## config.mk

```make
export PLATFORM = asap7
export DESIGN_NAME = sd_data_receive_fsm
export DESIGN_NICKNAME = d
export VERILOG_FILES = /design/src/rtl/sd_data_receive_fsm_pkg.sv /design/src/rtl/sd_data_timeout_cnt.sv /design/src/rtl/sd_data_receive_fsm.sv
export SDC_FILE = /design/constraint.sdc
export NUM_CORES = 1
export LEC_CHECK = 0
export BUFFER_PORTS_ARGS = -buffer_cell BUFx2_ASAP7_75t_R
export CORE_ASPECT_RATIO = 2
export CORE_MARGIN = 1
export CORE_UTILIZATION = 52
export CORNER = TC
export CTS_CLUSTER_SIZE = 30
export DETAILED_ROUTE_END_ITERATION = 12
export PLACE_DENSITY = 0.79
export SLEW_MARGIN = 20
export SYNTH_ARGS = -nofsm -noshare
export SYNTH_HDL_FRONTEND = slang
export SYNTH_SLANG_ARGS = --single-unit
```

## constraint.sdc

```tcl
# times in ps, capacitances in fF
create_clock -name in_sd_clk -period 380 [get_ports in_sd_clk]
set_input_delay 19 -clock in_sd_clk [delete_from_list [all_inputs] [get_ports in_sd_clk]]
set_output_delay 19 -clock in_sd_clk [all_outputs]
set_load 0.5 [all_outputs]
```

## src/rtl/sd_data_receive_fsm_pkg.sv

```systemverilog
// Shared data-path definitions for the SD host receive side.
// State codes are common to every data-line block.
package sd_data_receive_fsm_pkg;

  typedef enum logic [3:0] {
    DATA_STATE_STOP            = 4'b0000,
    DATA_STATE_WAIT_RECEIVE    = 4'b0010,
    DATA_STATE_RECEIVE         = 4'b0011,
    DATA_STATE_RECEIVE_CRC     = 4'b0100,
    DATA_STATE_RECEIVE_END_BIT = 4'b0101
  } data_state_e;

  localparam int BEAT_W = 14;
  localparam logic [3:0] CRC_LAST = 4'hF;

  // Index of the final data beat: bytes*8 on 1-bit, bytes*2 on 4-bit.
  function automatic logic [BEAT_W-1:0] last_beat(
    input logic [11:0] len,
    input logic        wide
  );
    logic [14:0] beats;
    beats = wide ? {2'b00, len, 1'b0} : {len, 3'b000};
    return BEAT_W'(beats - 15'd1);
  endfunction

endpackage

```

## src/rtl/sd_data_timeout_cnt.sv

```systemverilog
// Read data timeout: loadable down-counter with hold.
// last_o flags that the current decrement reaches zero.
module sd_data_timeout_cnt #(
  parameter int W = 32
) (
  input  logic         clk_i,
  input  logic         rst_ni,
  input  logic         clr_i,
  input  logic         load_i,
  input  logic [W-1:0] val_i,
  input  logic         dec_i,
  output logic         last_o
);

  logic [W-1:0] cnt_q, cnt_d;

  // Clear wins, then load, then count down; no dec means hold.
  always_comb begin
    cnt_d = cnt_q;
    if (clr_i)
      cnt_d = '0;
    else if (load_i)
      cnt_d = val_i;
    else if (dec_i && cnt_q != '0)
      cnt_d = cnt_q - W'(1);
  end

  // Counter register.
  always_ff @(posedge clk_i or negedge rst_ni) begin
    if (!rst_ni)
      cnt_q <= '0;
    else
      cnt_q <= cnt_d;
  end

  assign last_o = (cnt_q <= W'(1));

endmodule

```

## src/rtl/sd_data_receive_fsm.sv

```systemverilog
// SD host receive data-line controller.
// Start bit, data beats, CRC, end bit; block count and timeout.
module sd_data_receive_fsm
  import sd_data_receive_fsm_pkg::*;
#(
  parameter int TIMEOUT_W = 32
) (
  input  logic                 in_sd_clk,
  input  logic                 hrst_n,
  input  logic                 in_soft_reset,
  input  logic                 in_read_start,
  input  logic                 in_stop_transfer,
  input  logic                 in_data_width,
  input  logic [3:0]           in_serial_data,
  input  logic [11:0]          in_block_len,
  input  logic [15:0]          in_block_number,
  input  logic [TIMEOUT_W-1:0] in_timeout_value,
  input  logic                 in_rx_fifo_full,
  input  logic                 in_receive_data_crc_error,
  output logic [3:0]           out_current_state,
  output logic [13:0]          out_has_receive_bit,
  output logic [15:0]          out_blocks_received,
  output logic                 out_clk_stop_req,
  output logic                 out_block_done,
  output logic                 out_transfer_done,
  output logic                 out_data_timeout_error,
  output logic                 out_data_crc_error,
  output logic                 out_end_bit_error
);

  data_state_e       state_q, state_d;
  logic [BEAT_W-1:0] bit_q, bit_d;
  logic [15:0]       blk_q, blk_d;
  logic              bdone_q, bdone_d;
  logic              xdone_q, xdone_d;
  logic              tmo_q, tmo_d;
  logic              crc_q, crc_d;
  logic              ebit_q, ebit_d;
  logic              tmo_load, tmo_dec, tmo_last;
  logic              start_bit, end_ok, clk_stop;

  assign start_bit = in_data_width ? (in_serial_data == 4'h0)
                                   : ~in_serial_data[0];
  assign end_ok    = in_data_width ? (&in_serial_data)
                                   : in_serial_data[0];
  assign clk_stop  = in_rx_fifo_full
                  && state_q == DATA_STATE_WAIT_RECEIVE
                  && blk_q != 16'd0;

  sd_data_timeout_cnt #(.W(TIMEOUT_W)) u_tmo (
    .clk_i  (in_sd_clk),
    .rst_ni (hrst_n),
    .clr_i  (~in_soft_reset),
    .load_i (tmo_load),
    .val_i  (in_timeout_value),
    .dec_i  (tmo_dec),
    .last_o (tmo_last)
  );

  // Next state, counters and event pulses.
  always_comb begin
    state_d  = state_q;
    bit_d    = bit_q;
    blk_d    = blk_q;
    bdone_d  = 1'b0;
    xdone_d  = 1'b0;
    tmo_d    = 1'b0;
    crc_d    = 1'b0;
    ebit_d   = 1'b0;
    tmo_load = 1'b0;
    tmo_dec  = 1'b0;
    if (in_stop_transfer && state_q != DATA_STATE_STOP) begin
      state_d = DATA_STATE_STOP;
      bit_d   = '0;
      xdone_d = 1'b1;
    end else begin
      unique case (state_q)
        DATA_STATE_STOP: begin
          if (in_read_start && !in_stop_transfer) begin
            state_d  = DATA_STATE_WAIT_RECEIVE;
            blk_d    = 16'd0;
            tmo_load = 1'b1;
          end
        end
        DATA_STATE_WAIT_RECEIVE: begin
          if (start_bit) begin
            state_d = DATA_STATE_RECEIVE;
            bit_d   = '0;
          end else if (!clk_stop) begin
            tmo_dec = 1'b1;
            if (tmo_last) begin
              tmo_d   = 1'b1;
              state_d = DATA_STATE_STOP;
            end
          end
        end
        DATA_STATE_RECEIVE: begin
          if (bit_q == last_beat(in_block_len, in_data_width)) begin
            state_d = DATA_STATE_RECEIVE_CRC;
            bit_d   = '0;
          end else begin
            bit_d = bit_q + BEAT_W'(1);
          end
        end
        DATA_STATE_RECEIVE_CRC: begin
          if (bit_q[3:0] == CRC_LAST) begin
            state_d = DATA_STATE_RECEIVE_END_BIT;
            bit_d   = '0;
          end else begin
            bit_d = bit_q + BEAT_W'(1);
          end
        end
        DATA_STATE_RECEIVE_END_BIT: begin
          bit_d = '0;
          if (!end_ok) begin
            ebit_d  = 1'b1;
            state_d = DATA_STATE_STOP;
          end else if (in_receive_data_crc_error) begin
            crc_d   = 1'b1;
            state_d = DATA_STATE_STOP;
          end else begin
            bdone_d = 1'b1;
            blk_d   = blk_q + 16'd1;
            if (in_block_number != 16'd0
                && blk_d == in_block_number) begin
              xdone_d = 1'b1;
              state_d = DATA_STATE_STOP;
            end else begin
              state_d  = DATA_STATE_WAIT_RECEIVE;
              tmo_load = 1'b1;
            end
          end
        end
        default: begin
          state_d = DATA_STATE_STOP;
          bit_d   = '0;
        end
      endcase
    end
  end

  // State, counters and registered pulses; soft reset is synchronous.
  always_ff @(posedge in_sd_clk or negedge hrst_n) begin
    if (!hrst_n) begin
      state_q <= DATA_STATE_STOP;
      bit_q   <= '0;
      blk_q   <= '0;
      bdone_q <= 1'b0;
      xdone_q <= 1'b0;
      tmo_q   <= 1'b0;
      crc_q   <= 1'b0;
      ebit_q  <= 1'b0;
    end else if (!in_soft_reset) begin
      state_q <= DATA_STATE_STOP;
      bit_q   <= '0;
      blk_q   <= '0;
      bdone_q <= 1'b0;
      xdone_q <= 1'b0;
      tmo_q   <= 1'b0;
      crc_q   <= 1'b0;
      ebit_q  <= 1'b0;
    end else begin
      state_q <= state_d;
      bit_q   <= bit_d;
      blk_q   <= blk_d;
      bdone_q <= bdone_d;
      xdone_q <= xdone_d;
      tmo_q   <= tmo_d;
      crc_q   <= crc_d;
      ebit_q  <= ebit_d;
    end
  end

  assign out_current_state      = state_q;
  assign out_has_receive_bit    = bit_q;
  assign out_blocks_received    = blk_q;
  assign out_clk_stop_req       = clk_stop;
  assign out_block_done         = bdone_q;
  assign out_transfer_done      = xdone_q;
  assign out_data_timeout_error = tmo_q;
  assign out_data_crc_error     = crc_q;
  assign out_end_bit_error      = ebit_q;

endmodule
```

**Yosys cells after proc, flatten, opt, wreduce, memory -nomap -nowiden**

Cells that the tools add are included.

- Add/sub/neg operators: 4
- $lt $le $gt $ge: 1
- Eq/ne operators: 20
- Multiplexer cells: 66
- Bitwise logic cells: 1
- Reductions and logical operators: 17

Operators by type and width:

| cell | count |
|---|---|
| $mux 32 | 3 |
| $mux 14 | 6 |
| $mux 16 | 5 |
| $pmux 14 s4 | 1 |
| $mux 1 | 37 |
| $le 32x1->1 const B | 1 |
| $mux 4 | 8 |
| $pmux 16 s2 | 1 |
| $reduce_bool 16->1 | 2 |
| $reduce_bool 32->1 | 1 |
| $sub 32x1->32 const B | 1 |
| $pmux 4 s5 | 1 |
| $add 16x1->16 const B | 1 |
| $eq 16x16->1 | 1 |
| $add 14x1->14 const B | 1 |
| $eq 14x14->1 | 1 |
| $sub 14x1->14 const B | 1 |
| $ne 3x3->1 const B | 4 |
| $ne 4x4->1 const B | 3 |
| $ne 5x4->1 const B | 2 |
| $reduce_and 5->1 | 2 |
| $eq 4x2->1 const B | 2 |
| $eq 4x3->1 const B | 2 |
| $logic_not 4->1 | 2 |
| 12 further kinds | 20 |

- Register bits after elaboration: 71
- Input port bits: 72
- Output and inout bits: 40
- Word-level logic and storage cells: 118

**Logic depth before layout (Yosys ltp)**

Gate-level depths: netlist (run 1).

- Word-level depth: 11
- Mapped depth: 12
- Depth with buffers taken out: 9

**Hierarchy**

From an unflattened synthesis (run 1), not the netlist that was laid out.

- Cell total of the unflattened synthesis: 719
- Area, all modules: 92.612 um^2

Modules (own cells, without submodules):

| module | times used | cells an instance | area each (um^2) | sequential area each (um^2) |
|---|---|---|---|---|
| sd_data_receive_fsm | 1 | 426 | 52.955 | 14.405 |
| sd_data_timeout_cnt | 1 | 293 | 39.658 | 12.131 |

**Least setup slack after synthesis (run 1)**

No wires, ideal clock.

- Path kind: flip-flop to flip-flop
- Start point: register blk_q[2], in the netlist out_blocks_received[2]
- End point: register u_tmo.cnt_q[17]
- Arrival: 433.5 ps
- Required time: 371.4 ps
- Setup slack: -62.0 ps
- Cell stages (with the launch flop): 12
- Cell sequence: DFFASRHQNx1 > BUFx4f > OR4x2 > OR3x1 > BUFx2 > NOR2x1 > XNOR2x2 > OR4x1 > OA31x2 > BUFx4f > AO32x1 > AO21x1

- Word-level cells in the longest chain between the ends: 10
- Elaborated cells on any way between the ends: 18

Ends and longest elaborated chain:

| what | RTL line | text |
|---|---|---|
| from (decl) | sd_data_receive_fsm.sv:33 | `logic [15:0] blk_q, blk_d;` |
| from (signal assigned) | sd_data_receive_fsm.sv:165 | `blk_q <= blk_d;` |
| $add 16x1->16 | sd_data_receive_fsm.sv:123 | `blk_d = blk_q + 16'd1;` |
| $eq 16x16->1 | sd_data_receive_fsm.sv:125 | `&& blk_d == in_block_number) begin` |
| $logic_and 1x1->1 | sd_data_receive_fsm.sv:125 |  |
| $mux 1 | sd_data_receive_fsm.sv:124 | `if (in_block_number != 16'd0` |
| $mux 1 | sd_data_receive_fsm.sv:118 | `end else if (in_receive_data_crc_error) begin` |
| $mux 1 | sd_data_receive_fsm.sv:115 | `if (!end_ok) begin` |
| $pmux 1 s2 | sd_data_receive_fsm.sv:77 | `unique case (state_q)` |
| $mux 1 | sd_data_receive_fsm.sv:72 | `if (in_stop_transfer && state_q != DATA_STATE_STOP) begin` |
| $mux 32 | sd_data_timeout_cnt.sv:22 | `else if (load_i)` |
| $mux 32 | sd_data_timeout_cnt.sv:20 | `if (clr_i)` |
| to (signal assigned) | sd_data_timeout_cnt.sv:33 | `cnt_q <= cnt_d;` |
| to (decl) | sd_data_timeout_cnt.sv:15 | `logic [W-1:0] cnt_q, cnt_d;` |

Parallel ways exist; a longest one is shown, timed or not.
A chain may end at the register's enable or synchronous reset.

**Worst setup path in the final report (run 1)**

- Start point: register blk_q[2], in the netlist out_blocks_received[2]
- End point: register u_tmo.cnt_q[13]

Same word-level chain as after synthesis.

==> results.tsv, run 1 <==
metric	value	unit
crit path to	u_tmo.cnt_q[13]	
Core Util, Final	70.6	%
crit start category	flip-flop	
Top FF cell, synth	DFFASRHQNx1	
Async SR Flop Fraction	100	%
largest net degree at the start of global routing	45	
worst reg-to-reg setup slack	-53	ps
# IOs	112	
Hold/Removal Path Class	in -> reg	
max-capacitance violation count	0	
Unique masters post-synth	38	
M2 Wirelength	591	microns
worst-skew pair later-pin latency	68	ps
Static Leakage	96.7	nW
CTS sink count	70	
number of global-route vias before repair	7565	
worst path buffer plus inverter count	1	
final hold viol count	0	
site row count	65	
Tightest Pin Transition	115	ps
residual DRC count	0	
PortBufs	110	
Mapped Cells	650	
Max H-tree Level	3	
failing checks	negative setup slack	
WP data required	442	ps
VDD IR max	3100	uV
worst reg-to-reg path cell count	9	
Synth area leader	DFFASRHQNx1	
share of cells above drive strength 1	46.5	%
final instance area	110	sq um
critical path's slowest cell	DFFASRHQNx1	
CP delay by family, top	simple AND/OR/NAND/NOR gates	
top cells by area, synth	DFFASRHQNx1, XNOR2x2, AND3x1, AO21x1, NOR2x1	
Synth Register Bits	70	
# diodes	0	
Worst path max stage delay	64	ps
width of the chip	10.9	microns
Area after DPL	105	sq um
Layout area overhead	32.8	%
cells along the critical path	OR4x2, OR3x1, OR5x1, XNOR2x2, OR5x1, OA31x2, BUFx6f, OR2x2, OA211x2	
relative slew slack	64.2	%
Routed Antenna Nets	0	
placed wire-length estimate	1740	microns
drt via density	6.81	
Inserted Clock Buffers	9	
hold path cells	4	
critical path arrival	494	ps
Critical R2R Capture	u_tmo.cnt_q[13]	
setup slack after layout	-52.7	ps
Post-Syn Area	83.2	sq um
die height	19.9	microns
Pre-Repair DR Iteration Count	4	
routed len/inst	2.00	microns
routed wire length	2180	microns
status	finished with violations	
pre-CTS WS	-43.3	ps
die area	218	sq um
Placed Cells	1027	
Tmin final	433	ps
crit end category	flip-flop	
top-count cell post-synth	DFFASRHQNx1	
root buf cell	BUFx4	
Vias	7450	
final cycle utilization of the critical path	114	%
RSZ-0062 raised after global routing	yes	
CP Max Fanout	8	
Yosys warning total	1	
Tot GR Track Use	12.5	%
DR WL M3	1310	microns
WP depth	9	
Worst R2R Start	out_blocks_received[2]	
non-filler cells, final	1094	
maximum clock path buffer count	2	
Setup CP Type	reg -> reg	
Crit. Startpoint	out_blocks_received[2]	
first-pass GRT wire length	3480	microns
commonest cells in the netlist	DFFASRHQNx1, INVx1, AND3x1	
fmax	2310	MHz
DRT iter0 DRCs	172	
CORE AREA	156	sq um
Yosys top cell area share	31.9	%
Nets	1031	
routed wl M4	183	microns
Remaining Overflow, GRT	0	
clock tree skew after final layout	6.44	ps
Final Setup Violations	34	
Final TNS setup	-1506	ps
max-slew violations	0	
initial core utilization	53.2	%
register area share after synthesis	31.9	%
pwr/cell area	7610	mW/mm^2
GPL Wtd Cong	0.571	
TritonCTS clock tree	done	
CP dominant cell by count	OR5x1	
clk slew on worst S/H paths	25	ps
Mean Syn Cell Area	0.128	sq um
-- cells by family after synthesis --
| family | after synthesis | synth area share (%) |
|---|---|---|
| flops | 70 | 31.9 |
| compound gates | 155 | 20.3 |
| buf+inv | 96 | 6.59 |
| other cells | 2 | 0.105 |
| xor+xnor | 59 | 11.4 |
| simple gates | 268 | 29.7 |
-- worst min-delay path by stage --
stage          slack, ps                       from            endpoint
2_1_floorplan         -2                     hrst_n      out_block_done
3_3_place_gp          41  in_receive_data_crc_error  out_data_crc_error
3_5_place_dp          41  in_receive_data_crc_error  out_data_crc_error
4_1_cts              0.2           in_stop_transfer   out_transfer_done
5_1_grt                2              in_soft_reset   out_transfer_done
6_report               3              in_soft_reset   out_transfer_done
-- cell type report --
type                       instances  area [sq um]
clock buffer                      11          1.33
clock inverter                     5         0.481
fill                             839          46.0
inverter                          60          2.68
multi-input combinational        482          51.1
sequential                        70          26.5
tap                              130          3.79
tie                               71          3.11
timing repair buffer             265          21.4
-- cells in the final DEF, fill, tap and decap left out, types with 4 or more instances in the layout --
cell,count
BUFx2,156
BUFx3,100
DFFASRHQNx1,70
TIEHIx1,70
INVx1,58
AND3x1,51
AO21x1,49
NOR2x1,48
AND2x2,45
XNOR2x2,42
AO32x1,27
NAND2x1,26
OR3x1,26
OA21x2,24
OR2x2,20
AOI21x1,20
XOR2x2,16
OAI21x1,15
OR4x1,14
AND4x1,13
OA211x2,11
OR5x1,11
BUFx4,9
BUFx6f,8
AND5x1,6
INVx4,4
-- worst min-delay path: stages --
cell and delay, ps:
BUFx2 15, BUFx2 18, INVx1 19, AOI21x1 12
-- power breakdown --
part	leakage (nW)	switching, mW	internal [mW]
combinational	84.4	0.222	0.255
clock	2.28	0.0894	0.0718
sequential	10.1	0.0251	0.177
-- per-stage QoR --
step	hold WS [ps]	power [mW]
after floorplan	-2.16	0.550
after global placement	40.6	0.656
after detailed placement	40.7	0.666
after CTS	0.201	0.836
after global routing	2.07	0.866
final	2.78	0.840
-- metal layers --
layer	vias to the layer above	share of wire, %	GRT usage, %
M1	2823	-	-
M2	4034	27	20.9
M3	506	60	31.7
M4	87	8.4	2.60
M5	0	4.4	4.23
M6	0	0	0
M7	-	0	0
-- repair_timing --
| action | 4_1_cts | 5_1_grt |
|---|---|---|
| hold buffers | 44 | 2 |
| endpoints found under the hold margin | 68 | 2 |
| pin swaps | 5 | 3 |
| resized for setup | 5 | 5 |
| cloned | 2 | 0 |
| setup buffers | 3 | 1 |
| endpoints found under the setup margin | 34 | 35 |
-- registers in the layout, indices dropped and copies added (netlist names) --
register                cells
out_data_crc_error          1
out_data_timeout_error      1
out_current_state           3
out_blocks_received        16
out_transfer_done           1
u_tmo.cnt_q                32
out_end_bit_error           1
out_has_receive_bit        14
out_block_done              1
Note: power is estimated with default switching activity, not from simulation.
==> run 2: changes to the inputs <==
--- a/config.mk
+++ b/config.mk
@@ -6,13 +6,16 @@
 export NUM_CORES = 1
 export LEC_CHECK = 0
 export BUFFER_PORTS_ARGS = -buffer_cell BUFx2_ASAP7_75t_R
+export CELL_PAD_IN_SITES_DETAIL_PLACEMENT = 0
+export CELL_PAD_IN_SITES_GLOBAL_PLACEMENT = 1
 export CORE_ASPECT_RATIO = 2
 export CORE_MARGIN = 1
-export CORE_UTILIZATION = 52
+export CORE_UTILIZATION = 41
 export CORNER = TC
 export CTS_CLUSTER_SIZE = 30
 export DETAILED_ROUTE_END_ITERATION = 12
-export PLACE_DENSITY = 0.79
+export HOLD_SLACK_MARGIN = 5.0
+export PLACE_DENSITY_LB_ADDON = 0.1
 export SLEW_MARGIN = 20
 export SYNTH_ARGS = -nofsm -noshare
 export SYNTH_HDL_FRONTEND = slang
==> results.tsv, run 2 (synthesis gave the netlist of run 1 again) <==
metric	value	unit
critical path's slowest cell	DFFASRHQNx1	
TritonCTS clock tree	done	
max-slew violations	0	
status	finished with violations	
crit start category	flip-flop	
Vias	7294	
DRT iter0 DRCs	143	
Comb power frac	56.3	%
Tightest Pin Transition	117	ps
residual DRC count	0	
Max H-tree Level	3	
CP dominant cell by count	OR3x1	
most common cell after layout, fill and taps aside	BUFx2	
Setup CP Type	reg -> reg	
drt via density	6.38	
crit end category	flip-flop	
final cycle utilization of the critical path	113	%
switch share	38.6	%
VDD IR max	3300	uV
final hold viol count	0	
max-capacitance violation count	0	
WP data required	441	ps
setup slack after layout	-48.3	ps
CORE AREA	200	sq um
Tmin final	428	ps
Static Leakage	100	nW
Worst path max stage delay	64	ps
site row count	74	
CP Max Fanout	24	
cells along the critical path	OR4x2, OR3x1, OR3x1, XNOR2x2, AND2x2, OR5x1, OA31x2, BUFx6f, AO32x1, AO21x1	
Most flops, register	u_tmo.cnt_q	
Pre-Repair DR Iteration Count	3	
GPL Wtd Cong	0.543	
largest net degree at the start of global routing	46	
worst-skew pair later-pin latency	66	ps
CTS sink count	70	
switching power	326	uW
Remaining Overflow, GRT	0	
failing checks	negative setup slack	
worst reg-to-reg setup slack	-48	ps
die height	22.1	microns
Final TNS setup	-1447	ps
PortBufs	110	
pwr/cell area	7430	mW/mm^2
fillers	1161	
final instance area	114	sq um
Core Util, Final	57.0	%
width of the chip	12.1	microns
Final Setup Violations	34	
share of cells above drive strength 1	48.3	%
max reg flops	32	
initial core utilization	41.7	%
routed wire length	2110	microns
Inserted Clock Buffers	9	
clock power share	19.6	%
Tot GR Track Use	9.81	%
placed wire-length estimate	1630	microns
critical path arrival	490	ps
relative slew slack	63.5	%
number of global-route vias before repair	7085	
Layout area overhead	36.8	%
maximum clock path buffer count	2	
most frequent cells in the layout	BUFx2, BUFx3, DFFASRHQNx1, TIEHIx1, INVx1	
root buf cell	BUFx4	
clk slew on worst S/H paths	24	ps
Area after DPL	106	sq um
Hold/Removal Path Class	in -> reg	
clock tree skew after final layout	5.28	ps
die area	267	sq um
Nets	1062	
RSZ-0062 raised after global routing	yes	
first-pass GRT wire length	3370	microns
fmax	2330	MHz
# diodes	0	
# IOs	112	
Routed Antenna Nets	0	
Internal Power	519	uW
routed len/inst	1.85	microns
sequential power share	24.1	%
[run 2: cell types whose count changed in the layout (fill, tap and decap cells not counted), sizes merged]
cell and change:
INV -2, BUF +33
[run 2: worst paths after layout]
path / startpoint / endpoint / cells after the start
worst max-delay path: out_blocks_received[2] / u_tmo.cnt_q[28] / 10
max in group asynchronous: hrst_n / out_has_receive_bit[7] / 5
worst min-delay path: in_timeout_value[29] / u_tmo.cnt_q[29] / 4
min in group asynchronous: hrst_n / out_current_state[2] / 5
worst max register to register: out_blocks_received[2] / u_tmo.cnt_q[28] / 10
worst min register to register: out_has_receive_bit[8] / out_has_receive_bit[8] / 2
[run 2: layout make-up]
type,count,area [sq um],share of cell area [%]
multi-input combinational,482,51.3,45.1
sequential,70,26.5,23.3
timing repair buffer,296,24.0,21.1
tap,148,4.32,3.79
tie,71,3.11,2.73
inverter,60,2.65,2.33
clock buffer,13,1.57,1.38
clock inverter,3,0.292,0.256
[run 2: per-stage QoR]
step	total power, mW	cells	hold slack [ps]	setup slack [ps]
floorplan	0.550	719	-2.16	-57.0
global placement	0.662	1050	42.3	-35.8
detailed placement	0.665	1050	42.3	-40.1
CTS	0.847	1136	5.09	-42.6
global route	0.879	1143	5.30	-54.4
finish	0.845	1143	10.3	-48.3
[run 2: per-layer routing]
metal	GRT usage, %	vias up	routed length (microns)
M7	0	-	0
M6	0	0	0
M5	2.67	0	61
M4	3.03	58	152
M3	20.5	323	1070
M2	21.6	4027	823
M1	-	2886	-
[run 2: worst max-delay path, delay by kind of cell, from the launching register on]
family          cells  cell delay [ps]
compound gates      3               97
xor+xnor            1               29
buf+inv             1               31
flops               1               64
simple gates        5              193
[run 2: repair_timing]
action                                  CTS  global route
endpoints found under the hold margin    62             9
resized for setup                         4             2
endpoints found under the setup margin   34            36
setup buffers                             2             1
cloned                                    1             0
pin swaps                                 5             2
hold buffers                             67             6
[run 2: power by group through the flow]
stage | Clock (mW) | Combinational (mW) | Sequential (mW)
2_1_floorplan | 0 | 0.340 | 0.210
3_3_place_gp | 0 | 0.454 | 0.208
3_5_place_dp | 0 | 0.456 | 0.208
4_1_cts | 0.168 | 0.475 | 0.204
5_1_grt | 0.175 | 0.498 | 0.206
6_report | 0.165 | 0.476 | 0.204
==> run 3: changes to the inputs <==
--- a/config.mk
+++ b/config.mk
@@ -10,7 +10,7 @@
 export CELL_PAD_IN_SITES_GLOBAL_PLACEMENT = 1
 export CORE_ASPECT_RATIO = 2
 export CORE_MARGIN = 1
-export CORE_UTILIZATION = 41
+export CORE_UTILIZATION = 45
 export CORNER = TC
 export CTS_CLUSTER_SIZE = 30
 export DETAILED_ROUTE_END_ITERATION = 12
==> constraint.sdc (replaced) <==
# times in ps, capacitances in fF
create_clock -name in_sd_clk -period 480 [get_ports in_sd_clk]
set_input_delay 24 -clock in_sd_clk [delete_from_list [all_inputs] [get_ports in_sd_clk]]
set_output_delay 24 -clock in_sd_clk [all_outputs]
set_load 0.5 [all_outputs]
==> results.tsv, run 3 (synthesis gave the netlist of run 1 again) <==
metric	value	unit
DR WL M3	1210	microns
GPL Wtd Cong	0.562	
Internal Power	364	uW
highest metal used	M5	
M2 Wirelength	637	microns
switch share	40.5	%
residual DRC count	0	
share of cells above drive strength 1	40.7	%
VDD IR max	1970	uV
Pre-Repair DR Iteration Count	4	
routed wire length	2090	microns
routed len/inst	2.06	microns
placed wire-length estimate	1650	microns
root buf cell	BUFx4	
setup slack after layout	10.7	ps
routed wl M4	155	microns
CP Max Fanout	21	
Final TNS setup	0	ps
sequential power share	27.6	%
Setup CP Type	reg -> reg	
most common cell after layout, fill and taps aside	BUFx2	
initial core utilization	46.0	%
Tot GR Track Use	10.3	%
CTS sink count	70	
Multi-input gate area	51.0	sq um
CORE AREA	181	sq um
Layout area overhead	23.4	%
total chip power	612	uW
Most flops, register	u_tmo.cnt_q	
critical path's slowest cell	DFFASRHQNx1	
max-capacitance violation count	0	
fillers	1047	
Hold-fix buffers, CTS	41	
clock tree skew after final layout	5.76	ps
TritonCTS clock tree	done	
pwr/cell area	5960	mW/mm^2
final instance area	103	sq um
Hold/Removal Path Class	in -> reg	
cells along the critical path	OR4x2, OR3x1, BUFx3, NOR2x1, XNOR2x2, OR4x1, OA31x2, BUFx6f, OR2x2, OA211x2	
drt via density	6.88	
fmax	2130	MHz
pre-CTS WS	18.2	ps
first-pass GRT wire length	3260	microns
post-CTS setup buffer count	0	
max-slew violations	0	
Tmin final	469	ps
status	finished clean	
max reg flops	32	
width of the chip	11.6	microns
relative slew slack	30.3	%
# diodes	0	
Routed Antenna Nets	0	
Remaining Overflow, GRT	0	
WP data required	539	ps
Max H-tree Level	3	
Vias	6980	
Final Setup Violations	0	
RSZ-0062 raised after global routing	no	
maximum clock path buffer count	2	
die area	246	sq um
Nets	942	
Tightest Pin Transition	223	ps
switching power	248	uW
Static Leakage	81.3	nW
die height	21.2	microns
worst-skew pair later-pin latency	66	ps
largest net degree at the start of global routing	47	
crit end category	flip-flop	
critical path arrival	528	ps
Inserted Clock Buffers	9	
Comb power frac	51.6	%
DRT iter0 DRCs	117	
site row count	70	
crit start category	flip-flop	
final cycle utilization of the critical path	97.8	%
Worst path max stage delay	65	ps
Area after DPL	97.8	sq um
clk slew on worst S/H paths	26	ps
most frequent cells in the layout	BUFx2, DFFASRHQNx1, TIEHIx1	
register area	26.5	sq um
# IOs	112	
PostCTS Resize Cnt	0	
clock power share	20.8	%
PortBufs	110	
number of global-route vias before repair	6719	
final hold viol count	0	
-- run 3: layout make-up --
type                    instances  area share (%)
clock buffers                  12            1.44
clock inverters                 4           0.327
multi-input cells             482            49.8
flip-flops and latches         70            25.9
tie cells                      71            3.03
inverters                      60            2.56
repair buffers                176            13.0
well taps                     140            3.98
-- run 3: stage by stage --
| stage | util, % | std cells | hold slack (ps) |
|---|---|---|---|
| after floorplan | - | 719 | 2.84 |
| after detailed placement | 54.1 | 958 | 46.4 |
| after global placement | 54.1 | 958 | 45.9 |
| after global routing | 56.8 | 1015 | 6.03 |
| final | 56.8 | 1015 | 6.67 |
| after CTS | 56.8 | 1015 | 6.79 |
-- run 3: final timing paths --
path | start | end | slack [ps] | cells past startpoint
worst max-delay path | out_blocks_received[3] | u_tmo.cnt_q[31] | 11 | 10
worst min-delay path | in_rx_fifo_full | out_data_timeout_error | 7 | 5
worst max register to register | out_blocks_received[3] | u_tmo.cnt_q[31] | 11 | 10
worst min register to register | out_has_receive_bit[8] | out_has_receive_bit[8] | 74 | 2
max in group asynchronous | hrst_n | out_blocks_received[10] | 347 | 3
min in group asynchronous | hrst_n | u_tmo.cnt_q[3] | 9 | 2
-- run 3: layer usage --
layer | vias to the layer above | GRT usage, %
M6 | 0 | 0
M7 | - | 0
M1 | 2646 | -
M2 | 3869 | 18.6
M4 | 67 | 2.17
M5 | 0 | 3.51
M3 | 398 | 24.9
-- run 3: worst max-delay path: cells and delay by family, from the launching register on --
family,cells,cell delay (ps)
and+or+nand+nor,5,187
AOI/OAI and AO/OA,2,87
buffers and inverters,2,75
DFF,1,65
xor gates and xnor gates,1,40
-- run 3: power groups by stage --
stage | logic, mW | clock network, mW | registers, mW
3_5_place_dp | 0.308 | 0 | 0.172
3_3_place_gp | 0.306 | 0 | 0.171
5_1_grt | 0.330 | 0.134 | 0.170
4_1_cts | 0.315 | 0.129 | 0.168
2_1_floorplan | 0.266 | 0 | 0.166
6_report | 0.316 | 0.127 | 0.169
